[config.mk]
export PLATFORM = ihp-sg13g2
export DESIGN_NAME = io_port_bank
export DESIGN_NICKNAME = d
export VERILOG_FILES = /design/src/rtl/io_port_bank.sv
export SDC_FILE = /design/constraint.sdc
export NUM_CORES = 1
export LEC_CHECK = 0
export BUFFER_PORTS_ARGS = -buffer_cell sg13g2_buf_4
export CORE_ASPECT_RATIO = 1.75
export CORE_MARGIN = 25
export CORE_UTILIZATION = 50
export CTS_CLUSTER_DIAMETER = 30
export DETAILED_ROUTE_END_ITERATION = 10
export GPL_TIMING_DRIVEN = 0
export PLACE_DENSITY_LB_ADDON = 0.3
export SLEW_MARGIN = 20
export SYNTH_ARGS = -nofsm -noshare
export SYNTH_HDL_FRONTEND = slang
export SYNTH_SLANG_ARGS = --single-unit
[constraint.sdc]
create_clock -name Clock -period 1.4 [get_ports Clock]
set_input_delay 0.07 -clock Clock [delete_from_list [all_inputs] [get_ports Clock]]
set_output_delay 0.07 -clock Clock [all_outputs]
set_load 0.005 [all_outputs]
[src/rtl/io_port_bank.sv]
// Multi-channel I/O port bank for the Mini-SRC datapath: per-channel input FIFOs
// popped onto the bus, and per-channel output registers with a valid/ack handshake.
module io_port_bank #(
    parameter int DATA_W     = 32,
    parameter int N_IN       = 2,
    parameter int N_OUT      = 2,
    parameter int FIFO_DEPTH = 4,
    localparam int IN_SEL_W  = (N_IN  > 1) ? $clog2(N_IN)  : 1,
    localparam int OUT_SEL_W = (N_OUT > 1) ? $clog2(N_OUT) : 1
) (
    input  logic                    Clock,
    input  logic                    clear,
    input  logic [DATA_W-1:0]       BusMuxOut,
    input  logic                    InportOut,
    input  logic                    OutportIn,
    input  logic [IN_SEL_W-1:0]     in_sel,
    input  logic [OUT_SEL_W-1:0]    out_sel,
    output logic [DATA_W-1:0]       inport_data,
    input  logic [N_IN*DATA_W-1:0]  ext_in_data,
    input  logic [N_IN-1:0]         ext_in_valid,
    output logic [N_IN-1:0]         ext_in_ready,
    output logic [N_OUT*DATA_W-1:0] ext_out_data,
    output logic [N_OUT-1:0]        ext_out_valid,
    input  logic [N_OUT-1:0]        ext_out_ack,
    output logic [N_IN-1:0]         in_nonempty,
    output logic [N_IN-1:0]         underflow,
    output logic [N_OUT-1:0]        overrun
);

    localparam int PTR_W = $clog2(FIFO_DEPTH);
    localparam int CNT_W = PTR_W + 1;

    logic io_q, oo_q;
    logic pop_fire, wr_fire, in_sel_ok, out_sel_ok;

    logic [N_IN-1:0][PTR_W-1:0] wr_ptr_q, wr_ptr_d, rd_ptr_q, rd_ptr_d;
    logic [N_IN-1:0][CNT_W-1:0] cnt_q, cnt_d;
    logic [N_IN-1:0]            push, pop, underflow_q, underflow_d;
    logic [DATA_W-1:0]          inport_q, inport_d;
    logic [DATA_W-1:0]          mem_q [N_IN][FIFO_DEPTH];

    logic [N_OUT-1:0][DATA_W-1:0] odata_q, odata_d;
    logic [N_OUT-1:0]             ovalid_q, ovalid_d, overrun_q, overrun_d, wr_ch;

    // Strobes may be held for a whole T-state; only the rising edge transfers.
    assign pop_fire   = InportOut & ~io_q;
    assign wr_fire    = OutportIn & ~oo_q;
    assign in_sel_ok  = {1'b0, in_sel}  < (IN_SEL_W + 1)'(N_IN);
    assign out_sel_ok = {1'b0, out_sel} < (OUT_SEL_W + 1)'(N_OUT);

    always_comb begin
        for (int i = 0; i < N_IN; i++) begin
            ext_in_ready[i] = (cnt_q[i] != CNT_W'(FIFO_DEPTH));
            in_nonempty[i]  = (cnt_q[i] != '0);
        end
    end

    // NOTE: every signal gets a default before the loop so no latch is inferred.
    always_comb begin
        push        = '0;
        pop         = '0;
        underflow_d = underflow_q;
        inport_d    = inport_q;
        wr_ptr_d    = wr_ptr_q;
        rd_ptr_d    = rd_ptr_q;
        cnt_d       = cnt_q;
        for (int i = 0; i < N_IN; i++) begin
            // Ready comes from the registered count, so a full channel refuses a
            // push even when a pop on the same edge frees a slot.
            push[i] = ext_in_valid[i] & ext_in_ready[i];
            if (pop_fire && in_sel_ok && in_sel == IN_SEL_W'(i)) begin
                if (in_nonempty[i]) begin
                    pop[i]   = 1'b1;
                    inport_d = mem_q[i][rd_ptr_q[i]];
                end else begin
                    underflow_d[i] = 1'b1;
                end
            end
            if (push[i]) wr_ptr_d[i] = wr_ptr_q[i] + 1'b1;
            if (pop[i])  rd_ptr_d[i] = rd_ptr_q[i] + 1'b1;
            if (push[i] && !pop[i])      cnt_d[i] = cnt_q[i] + 1'b1;
            else if (pop[i] && !push[i]) cnt_d[i] = cnt_q[i] - 1'b1;
        end
    end

    always_comb begin
        wr_ch     = '0;
        odata_d   = odata_q;
        ovalid_d  = ovalid_q;
        overrun_d = overrun_q;
        for (int j = 0; j < N_OUT; j++) begin
            wr_ch[j] = wr_fire & out_sel_ok & (out_sel == OUT_SEL_W'(j));
            if (wr_ch[j]) begin
                if (ovalid_q[j] && !ext_out_ack[j]) overrun_d[j] = 1'b1;
                odata_d[j]  = BusMuxOut;
                ovalid_d[j] = 1'b1;
            end else if (ovalid_q[j] && ext_out_ack[j]) begin
                ovalid_d[j] = 1'b0;
            end
        end
    end

    // NOTE: state registers use non-blocking assignments so every flop samples
    // the pre-edge value of its neighbours.
    always_ff @(posedge Clock) begin
        if (clear) begin
            io_q        <= 1'b0;
            oo_q        <= 1'b0;
            wr_ptr_q    <= '0;
            rd_ptr_q    <= '0;
            cnt_q       <= '0;
            underflow_q <= '0;
            inport_q    <= '0;
            odata_q     <= '0;
            ovalid_q    <= '0;
            overrun_q   <= '0;
        end else begin
            io_q        <= InportOut;
            oo_q        <= OutportIn;
            wr_ptr_q    <= wr_ptr_d;
            rd_ptr_q    <= rd_ptr_d;
            cnt_q       <= cnt_d;
            underflow_q <= underflow_d;
            inport_q    <= inport_d;
            odata_q     <= odata_d;
            ovalid_q    <= ovalid_d;
            overrun_q   <= overrun_d;
        end
    end

    // NOTE: FIFO storage is not reset; zeroed counts make stale words unreachable.
    always_ff @(posedge Clock) begin
        for (int i = 0; i < N_IN; i++) begin
            if (push[i]) mem_q[i][wr_ptr_q[i]] <= ext_in_data[i*DATA_W +: DATA_W];
        end
    end

    assign inport_data   = inport_q;
    assign ext_out_data  = odata_q;
    assign ext_out_valid = ovalid_q;
    assign underflow     = underflow_q;
    assign overrun       = overrun_q;

endmodule
Yosys cells after proc, flatten, opt, wreduce, memory -nomap -nowiden

Memories as Yosys holds them, arrays and structs flattened.
Cells that the tools add are included.

$mul: 0
Shift operators: 0
Equality and inequality tests: 2
Mux-type cells: 30
Add/sub/neg operators: 8
Reduce and logical (&&, ||, !) cells: 28
Divide/modulo/power cells: 0
Bitwise operators: 16
Order comparisons: 6

Operators by type and width:

| operator                                                                     | number |
|---|---|
| 32-bit two-way mux                                                           | 10 |
| 128-bit two-way mux                                                          | 2 |
| 32-bit binary-select mux with 2-bit select                                   | 2 |
| 32-bit demux with 2-bit select                                               | 2 |
| 3-bit >= comparator, second input constant                                   | 4 |
| 1-bit logical AND                                                            | 12 |
| 3-bit two-way mux                                                            | 4 |
| 2-bit NOT with 3-bit output                                                  | 4 |
| 1-bit two-way mux                                                            | 10 |
| 2-bit by 1-bit adder with 2-bit output, second input constant                | 4 |
| 2-bit AND reduction                                                          | 4 |
| 2-bit nonzero test                                                           | 4 |
| 3-bit by 1-bit adder with 3-bit output, second input constant                | 2 |
| 1-bit bitwise AND                                                            | 6 |
| 1-bit zero test                                                              | 6 |
| 3-bit by 1-bit less-than comparator with 1-bit output, second input constant | 2 |
| 3-bit != test, second input constant                                         | 2 |
| 1-bit NOT                                                                    | 6 |
| 3-bit nonzero test                                                           | 2 |
| 3-bit by 1-bit subtractor with 3-bit output, second input constant           | 2 |

Memory bits (writable): 256
Memory bits (read-only): 0
Latch bits: 0
Word-level logic and storage cells: 108
Memories kept: 1
Flip-flop bits (word level): 118
Output and inout port bits: 106

Memories:

| memory | depth | width | read ports | clocked after Yosys merged registers in | wr ports | RTL line | source |
|---|---|---|---|---|---|---|---|
| mem_q  | 2     | 128   | 2          | 0                                       | 2        | 40       | `logic [DATA_W-1:0] mem_q [N_IN][FIFO_DEPTH];` |

Longest topological paths before layout

Gate-level depths: netlist of run 1.

Depth in word-level cells: 8
Mapped depth: 8
Depth with buffers taken out: 5

Worst setup path after synthesis of run 1

No wires, ideal clock.

Kind: reg-to-reg
Start point: reg cnt_q[0] in the netlist's numbering
End point: mem mem_q[0][100] in the netlist's numbering
Path slack: 0.250 ns
Buffers on the path: 3
Data required time: 1.278 ns
Cell stages (with the launch flop): 8
Arrival: 1.028 ns
Clock period less this slack: 1.150 ns
Cell sequence: dfrbpq_1 > buf_16 > nand2b_2 > o21ai_1 > buf_4 > nor3_2 > buf_8 > mux2_1

RTL lines:

| what                     | RTL line | source |
|---|---|---|
| start: declaration       | 37       | `logic [N_IN-1:0][CNT_W-1:0] cnt_q, cnt_d;` |
| start signal: assignment | 122      | `cnt_q <= cnt_d;` |
| end: declaration         | 40       |  |

Worst setup path in the final report of run 1

Start point: in OutportIn
End point: reg odata_q, in the netlist ext_out_data[35]

Word-level cells in the longest chain between the ends: 2

Ends and longest elaborated chain:

| what                   | RTL line | source |
|---|---|---|
| start: declaration     | 15       | `input logic OutportIn,` |
| 1-bit bitwise AND      | 47       | `assign wr_fire = OutportIn & ~oo_q;` |
| 1-bit bitwise AND      | 92       | `wr_ch[j] = wr_fire & out_sel_ok & (out_sel == OUT_SEL_W'(j));` |
| end signal: assignment | 125      | `odata_q <= odata_d;` |
| end: declaration       | 42       | `logic [N_OUT-1:0][DATA_W-1:0] odata_q, odata_d;` |

Every way passes these cells.
A chain may end at the register's enable or synchronous reset.

==> flow_summary.yaml, run 1 <==
status:
  outcome: "complete, but fails checks"
  violations: "max-fanout violations, negative setup slack"
floorplan:
  dieHeight_um: 375
  io_pins: 212
  start_util_pct: 50.8
  rows: 85
  die_w_um: 236
  taps: 0
  core_area_um2: 59500
  die_area_um2: 88600
setup_path:
  critPathTopFamily: "buffers and inverters"
  critPathLaunchType: "input port"
  crit_type: "in -> reg"
  cp-end-kind: "flop"
  arrival_ns: 1.61
  worst-path-buf-inv: 5
  worstPathMaxFanout: 5
  worstPathRequired_ns: 1.60
  crit_cells: 9
  slowest_delay_ns: 0.37
  crit_path_top_delay_cell: "dlygate4sd3_1"
  worstPathCellList: "dlygate4sd3_1 > buf_4 > nor2b_1 > and2_1 > buf_1 > buf_2 > nand2_1 > a21oi_1 > dlygate4sd3_1"
  crit_path_frequent_cell: "dlygate4sd3_1"
  worstRegToRegCells: 9
place:
  dp.cells: 1857
  globalplace.congestion: 0.588
  dp_hpwl_um: 50800
  numPortBuffers: 209
  post_dp_cell_area_um2: 36600
power_and_ir_drop:
  total_power_mw: 37.4
  power_density_nw_per_um2: 852
  irDropWorstVdd_v: 0.0295
  p_leak_nw: 1440
synthesis:
  synth_top_area_share_pct: 60.5
  synth_area_per_cell_um2: 25.2
  yosysTopAreaCell: "dfrbpq_1"
  synthTopCellsByCount: "dfrbpq_1 (374), mux2_1 (250), nand2_1 (136)"
  synth_ff_type: "dfrbpq_1"
  synth.most_common_cell: "dfrbpq_1"
  synth-seq-cells: 374
  synthCells: 1200
  ys_seq_area_share_pct: 60.5
  ys_warn_count: 1
  synth_cell_types: 34
  syn_area_um2: 30300
  yosys-top-cells-area: "dfrbpq_1 (61%), mux2_1 (15%), mux4_1 (8.1%)"
cts:
  h-tree-depth: 4
  clockRootBuffer: "buf_16"
  clock_sinks: 374
  numCtsBuffers: 87
  cts_buffer_depth: 3
  worstSkewPairLatency_ns: 0.32
  cts_tree: "built"
  cts.clk_slew.worst_paths_ns: 0.02
timing:
  worst_pin_slew_ns: 0.306
  fin_crit_sh_pct: 100
  fin_ws_ns: -0.00516
  finalMaxSlewViolations: 0
  finClkSkew_ns: 0.0107
  drv_fanout: 1
  relSlewSlack_pct: 87.8
  max_freq_mhz: 712
  min_period_ns: 1.41
  hold_viol: 0
  setup_viol: 1
drt:
  vias_per_cell: 5.70
  wl_um: 69400
  drt-initial-drc-count: 646
  via_count: 12000
  antenna_left: 0
  drc_errors: 0
  wire_per_inst_um: 32.9
  dr.pass1.iters: 5
cells_and_area:
  drive_gt1_share_pct: 22.7
  diodes: 0
  final_cells: 2110
  final_area_um2: 43900
  nets: 2167
  syn_to_final_growth_pct: 44.9
run:
  max_cap_violations: 0
global_routing:
  grt_max_degree: 17
  grt-ovfl-total: 0
  grt_pass1_wl_um: 102000
  grt.total_usage_pct: 10.3
  grt_pass1_vias: 12800
  antenna_found_initial: 0
min_path:
  min-delay-path-class: "in -> reg"
  min_path_cells: 4
[registers in the layout, indices dropped and copies added, names as in the netlist]
signal	count
cnt_q	6
ext_out_data	64
ext_out_valid	2
inport_data	32
io_q	1
mem_q	256
oo_q	1
overrun	2
rd_ptr_q	4
underflow	2
wr_ptr_q	4
[metal layers]
metal	global-route usage, %	routed length (µm)
Metal2	26.8	38000
Metal5	0	38
Metal3	14.9	28600
Metal4	0.551	2680
[cell type report]
type / instances / area [µm²]
Buffer: 101 / 1330
Clock buffer: 112 / 4840
Clock inverter: 26 / 181
Fill cell: 2221 / 15700
Inverter: 14 / 78.0
Multi-Input combinational cell: 710 / 10600
Sequential cell: 374 / 18300
Tie cell: 374 / 2710
Timing Repair Buffer: 399 / 5820
[what timing repair did]
item / CTS / global route
setup endpoints to repair: 244 / 208
setup buffers: 9 / 3
pin swaps: 4 / 4
hold endpoints to repair: 326 / 0
hold buffers: 103 / 0
resized for setup: 66 / 44
[worst min-delay path, cell delays in order]
cell and delay [ns]:
buf_2 0.10, nor2_1 0.07, a21oi_1 0.08, nor2_1 0.03
[where the power goes]
part | switching [mW] | internal (mW)
sequential | 0.852 | 17.6
clock | 4.23 | 11.1
combinational | 1.33 | 2.21
total | 6.41 | 30.9
[worst paths after layout]
check	endpoint	startpoint	slack, ns
worst max-delay path	ext_out_data[35]	OutportIn	-0.005
worst min-delay path	underflow[0]	in_sel	0.07
worst max register to register	mem_q[0][248]	cnt_q[3]	0.04
worst min register to register	underflow[0]	underflow[0]	0.29
[cells in the final DEF, fill, tap and decap left out, types with 2 or more instances in the layout]
cell           synthesis  routed
buf_2                 30      43
xnor2_1                5       5
buf_8                 22      50
mux2_1               250     250
buf_16                 1     102
nand2b_1               6       6
inv_4                  0       5
nand3b_1               3       3
a21oi_1              110     108
nor4_1                 2       2
dfrbpq_1             374     373
dlygate4sd3_1          0     103
buf_1                 30      61
tiehi                  1     374
nor3_1                 5       4
nor3_2                 4       5
a21oi_2                1       3
a22oi_1               31      31
and3_1                 2       2
mux4_1                64      64
mux2_2                 6       6
a221oi_1               3       3
nand3_1               39      39
inv_1                 13      27
inv_2                  1       8
o21ai_1               13      13
and4_1                 2       2
nand2_1              136     136
nor2b_1               11      10
nor2_1                12      11
buf_4                 18     253
[per-stage QoR]
step	hold WS [ns]	utilization (%)	TNS (ns)	worst slack, ns
2_1_floorplan	0.160	-	0	0.250
3_3_place_gp	0.230	60.5	0	0.0400
3_5_place_dp	0.234	61.4	-56.85	-0.400
4_1_cts	0.0282	73.3	0	0.000284
5_1_grt	0.0524	73.7	-0.0277	-0.00713
6_report	0.0692	73.7	-0.00516	-0.00516
[kinds of logic after synthesis]
logic type      after synthesis  synth area share (%)
simple gates                226                  6.12
mux                         320                  23.4
xor+xnor                      5                 0.240
buf+inv                     115                  4.60
other cells                   1                0.0240
compound gates              159                  5.03
flops                       374                  60.5
Power figures use the tool's default switching activity.
==> run 2: changes to the inputs <==
CORE_MARGIN = 30   (was 25)
==> run 2 against run 1 <==
  * The run still ends with max-fanout violations, negative setup slack unresolved
  * Utilization decreased by 0.72 points
  * Wire length increased by 0.42%
  * Global-route usage decreased by 0.61 points
  * Via count increased by 0.79%
  * Power increased by 0.42%
==> flow_summary.yaml, run 2 (synthesized netlist as in run 1, its figures left out) <==
floorplan:
  dieHeight_um: 385
  die_w_um: 246
  core_area_um2: 60200
  die_area_um2: 94800
  io_pins: 212
  start_util_pct: 50.3
  rows: 86
  taps: 0
status:
  outcome: "complete, but fails checks"
  violations: "max-fanout violations, negative setup slack"
drt:
  routedLengthmetal2_um: 38400
  drc_errors: 0
  wl_um: 69700
  wl_metal4_um: 1960
  vias_per_cell: 5.71
  wire_per_inst_um: 32.8
  via_count: 12100
  drt-initial-drc-count: 695
  topRoutingLayerUsed: "Metal5"
  dr.pass1.iters: 5
  antenna_left: 0
  metal3_wirelength_um: 29300
setup_path:
  crit_path_top_delay_cell: "dlygate4sd3_1"
  arrival_ns: 1.64
  critPathTopFamily: "buffers and inverters"
  worstPathMaxFanout: 5
  slowest_delay_ns: 0.39
  worstPathRequired_ns: 1.60
  critPathLaunchType: "input port"
  worst-path-buf-inv: 5
  cp-end-kind: "flop"
  crit_path_frequent_cell: "dlygate4sd3_1"
  crit_type: "in -> reg"
  worstPathCellList: "dlygate4sd3_1 > buf_4 > nor2b_1 > and2_1 > buf_1 > buf_2 > nand2_1 > a21oi_1 > dlygate4sd3_1"
cts:
  h-tree-depth: 4
  cts_tree: "built"
  numCtsBuffers: 92
  worstSkewPairLatency_ns: 0.32
  clockRootBuffer: "buf_16"
  clock_sinks: 374
  cts.clk_slew.worst_paths_ns: 0.02
  cts_buffer_depth: 3
timing:
  finalMaxSlewViolations: 0
  max_freq_mhz: 697
  min_period_ns: 1.44
  hold_viol: 0
  setup_viol: 1
  fin_ws_ns: -0.0356
  fin_crit_sh_pct: 103
  worst_pin_slew_ns: 0.282
  tns_ns: -0.0356
  drv_fanout: 1
  finClkSkew_ns: 0.0168
  relSlewSlack_pct: 88.8
  rsz0062_at_grt: "no"
place:
  globalplace.congestion: 0.588
  pre_cts_ws_ns: -0.419
  numPortBuffers: 209
  post_dp_cell_area_um2: 36600
  dp_hpwl_um: 51900
global_routing:
  grt_max_degree: 17
  grt.total_usage_pct: 9.65
  antenna_found_initial: 0
  grt-ovfl-total: 0
  grt_pass1_vias: 12700
  grt_pass1_wl_um: 102000
power_and_ir_drop:
  power_density_nw_per_um2: 854
  p_leak_nw: 1480
  irDropWorstVdd_v: 0.0236
cells_and_area:
  diodes: 0
  syn_to_final_growth_pct: 45.2
  final_common_cell: "tiehi"
  drive_gt1_share_pct: 23.2
  layout_common_cells: "tiehi (374), dfrbpq_1 (373), buf_4 (256)"
  nets: 2173
  largest_reg_flops: 256
  final_area_um2: 43900
run:
  max_cap_violations: 0
min_path:
  min-delay-path-class: "in -> reg"
==> run 2: changes by cell type in the layout (fill, tap and decap cells not counted), moves of 2 or more <==
cell	before	now
inv_4	5	13
buf_1	61	63
buf_4	253	256
inv_2	8	16
buf_8	50	46
inv_1	27	23
==> run 2: path summary, 6_finish.rpt <==
check                                startpoint               end  slack (ns)  depth (start not counted)
worst max-delay path                  OutportIn  ext_out_data[36]       -0.04                          9
worst min-delay path                     in_sel      underflow[0]        0.07                          4
worst max register to register             oo_q  ext_out_data[36]        0.05                          7
worst min register to register  inport_data[23]   inport_data[23]        0.30                          2
==> run 2: final cells by class <==
type,count,area [µm²]
tie,374,2710
fill,2277,16300
inverter,14,78.0
multi-input combinational,710,10600
clock inverter,38,305
buffer,101,1330
sequential,374,18300
clock buffer,112,4820
timing repair buffer,400,5810
==> run 2: repair_timing <==
| item | in CTS | in global routing |
|---|---|---|
| resized for setup | 76 | 29 |
| setup endpoints to repair | 247 | 161 |
| endpoints found under the hold margin | 326 | 0 |
| pin swaps | 4 | 4 |
| setup buffers | 7 | 6 |
| hold buffers | 103 | 0 |
==> run 2: per-stage QoR <==
stage / total power, mW / utilization, % / hold slack, ns / std cells
finish: 37.5 / 73.0 / 0.0670 / 2123
global route: 38.5 / 73.0 / 0.0612 / 2123
floorplan: 20.4 / - / 0.160 / 1573
detailed placement: 21.8 / 60.7 / 0.232 / 1857
CTS: 37.5 / 72.7 / 0.0332 / 2117
global placement: 21.5 / 59.8 / 0.230 / 1782
==> run 2: tightest hold or removal path: stages <==
cell and delay (ns):
buf_2 0.09, nor2_1 0.07, a21oi_1 0.08, nor2_1 0.04
==> run 2: metal layers <==
metal / vias up / track usage, %
Metal5: - / 0
Metal2: 5723 / 25.3
Metal4: 14 / 0.223
Metal1: 6132 / -
Metal3: 263 / 14.3
==> run 2: report_power, final <==
group	internal (mW)	switching, mW
sequential	17.6	0.851
combinational	2.21	1.33
clock	11.1	4.35
==> run 3: changes to the inputs <==
GPL_TIMING_DRIVEN = unset   (was 0)
==> run 3 against run 2 <==
  * The run ends with max-fanout violations unresolved
  * Largest cell class unchanged
  * Non-clock buffer count shrank 40
  * Power is essentially flat
  * Clock power is essentially flat
  * Combinational power shrank 7.3%
  * Highest routed layer is now Metal4
  * Hold slack lost 0.017 ns
  * Utilization shrank 1.7 points
  * Critical path depth shrank 3
==> flow_summary.yaml, run 3 (synthesized netlist as in run 1, its figures left out) <==
setup_path:
  arrival_ns: 1.50
  critPathTopFamily: "buffers and inverters"
  worstPathMaxFanout: 8
  critPathLaunchType: "flop"
  worstPathRequired_ns: 1.59
  slowest_delay_ns: 0.26
  cp-end-kind: "flop"
  crit_path_top_delay_cell: "dfrbpq_1"
  worstPathCellList: "nor3_1 > nor3_1 > buf_1 > buf_1 > a22oi_1 > a21oi_1"
  crit_type: "reg -> reg"
  worst-path-buf-inv: 2
timing:
  min_period_ns: 1.31
  finalMaxSlewViolations: 0
  rsz0062_at_grt: "no"
  relSlewSlack_pct: 84.5
  drv_fanout: 1
  fin_crit_sh_pct: 93.9
  tns_ns: 0
  worst_pin_slew_ns: 0.388
  setup_viol: 0
  hold_viol: 0
  max_freq_mhz: 761
  fin_ws_ns: 0.0857
  finClkSkew_ns: 0.0111
cells_and_area:
  nets: 2128
  num-fill-cells: 2380
  final-seq-area_um2: 18300
  layout_common_cells: "dfrbpq_1 (374), tiehi (374), mux2_1 (250)"
  drive_gt1_share_pct: 19.9
  diodes: 0
  largest_reg_flops: 256
  multiInputGateArea_um2: 10500
  syn_to_final_growth_pct: 41.8
power_and_ir_drop:
  power_density_nw_per_um2: 873
  irDropWorstVdd_v: 0.0130
  p_leak_nw: 1510
  total_power_mw: 37.5
global_routing:
  grt.total_usage_pct: 9.10
  grt-ovfl-total: 0
  antenna_found_initial: 0
  grt_pass1_wl_um: 97800
  grt_pass1_vias: 12600
  grt_max_degree: 17
cts:
  h-tree-depth: 4
  cts_buffer_depth: 3
  clockRootBuffer: "buf_16"
  clock_sinks: 374
  worstSkewPairLatency_ns: 0.32
  numCtsBuffers: 87
  cts_tree: "built"
  cts.clk_slew.worst_paths_ns: 0.02
floorplan:
  core_area_um2: 60200
  die_area_um2: 94800
  start_util_pct: 50.3
  die_w_um: 246
  dieHeight_um: 385
  taps: 0
  rows: 86
  io_pins: 212
place:
  globalplace.congestion: 0.593
  numPortBuffers: 211
  dp_hpwl_um: 49600
  pre_cts_ws_ns: 0.0853
drt:
  antenna_left: 0
  wl_metal4_um: 1960
  dr.pass1.iters: 4
  routedLengthmetal2_um: 35900
  via_count: 11700
  vias_per_cell: 5.64
  wire_per_inst_um: 31.5
  drc_errors: 0
  wl_um: 65500
  drt-initial-drc-count: 685
  metal3_wirelength_um: 27700
run:
  max_cap_violations: 0
min_path:
  min-delay-path-class: "in -> reg"
status:
  outcome: "complete, but fails checks"
  violations: "max-fanout violations"
-- run 3: routing by layer --
layer   share of wire [%]  global-route usage [%]  vias up
Metal1                  -                       -     6038
Metal3                 42                    13.4      207
Metal4                3.0                   0.414        0
Metal5                  0                       0        -
Metal2                 55                    23.7     5491
-- run 3: metrics by stage --
stage                     cell area, µm²  hold WS, ns  std cells  utilization (%)
after CTS                          42900     0.000494       2080             71.3
after global placement             36100        0.234       1831             59.9
after floorplan                    33000        0.160       1573                -
after detailed placement           36100        0.236       1831             59.9
final                              42900       0.0505       2080             71.3
after global routing               42900      0.00126       2080             71.3
-- run 3: worst reg2reg max path, stage delays in order (launching register included) --
cell and delay, ns:
dfrbpq_1 0.26, nor3_1 0.10, nor3_1 0.17, buf_1 0.20, buf_1 0.22, a22oi_1 0.15, a21oi_1 0.10
-- run 3: path summary, 6_finish.rpt --
check                   startpoint                to  slack (ns)  cells past startpoint
setup / recovery          cnt_q[1]    inport_data[6]        0.09                      6
hold / removal             out_sel  ext_out_data[21]        0.05                      4
setup reg to reg          cnt_q[1]    inport_data[6]        0.09                      6
hold reg to reg   ext_out_data[19]  ext_out_data[19]        0.30                      2
-- run 3: what timing repair did --
action,CTS,global route
hold buffers,102,0
setup buffers,0,0
gates resized for setup,0,3
hold endpoints to repair,327,0
setup endpoints to repair,0,2
-- run 3: power breakdown --
part / total (mW) / internal (mW) / switching [mW]
registers: 18.5 / 17.6 / 0.880
logic: 3.29 / 2.07 / 1.22
clock network: 15.7 / 11.4 / 4.29
total: 37.5 / 31.1 / 6.39
-- run 3: cell type report --
type                            count  area share, %
Clock buffer                      114           11.5
Clock inverter                     33          0.562
Inverter                           14          0.182
Multi-Input combinational cell    710           24.6
Sequential cell                   374           42.7
Tie cell                          374           6.32
Timing Repair Buffer              461           14.2
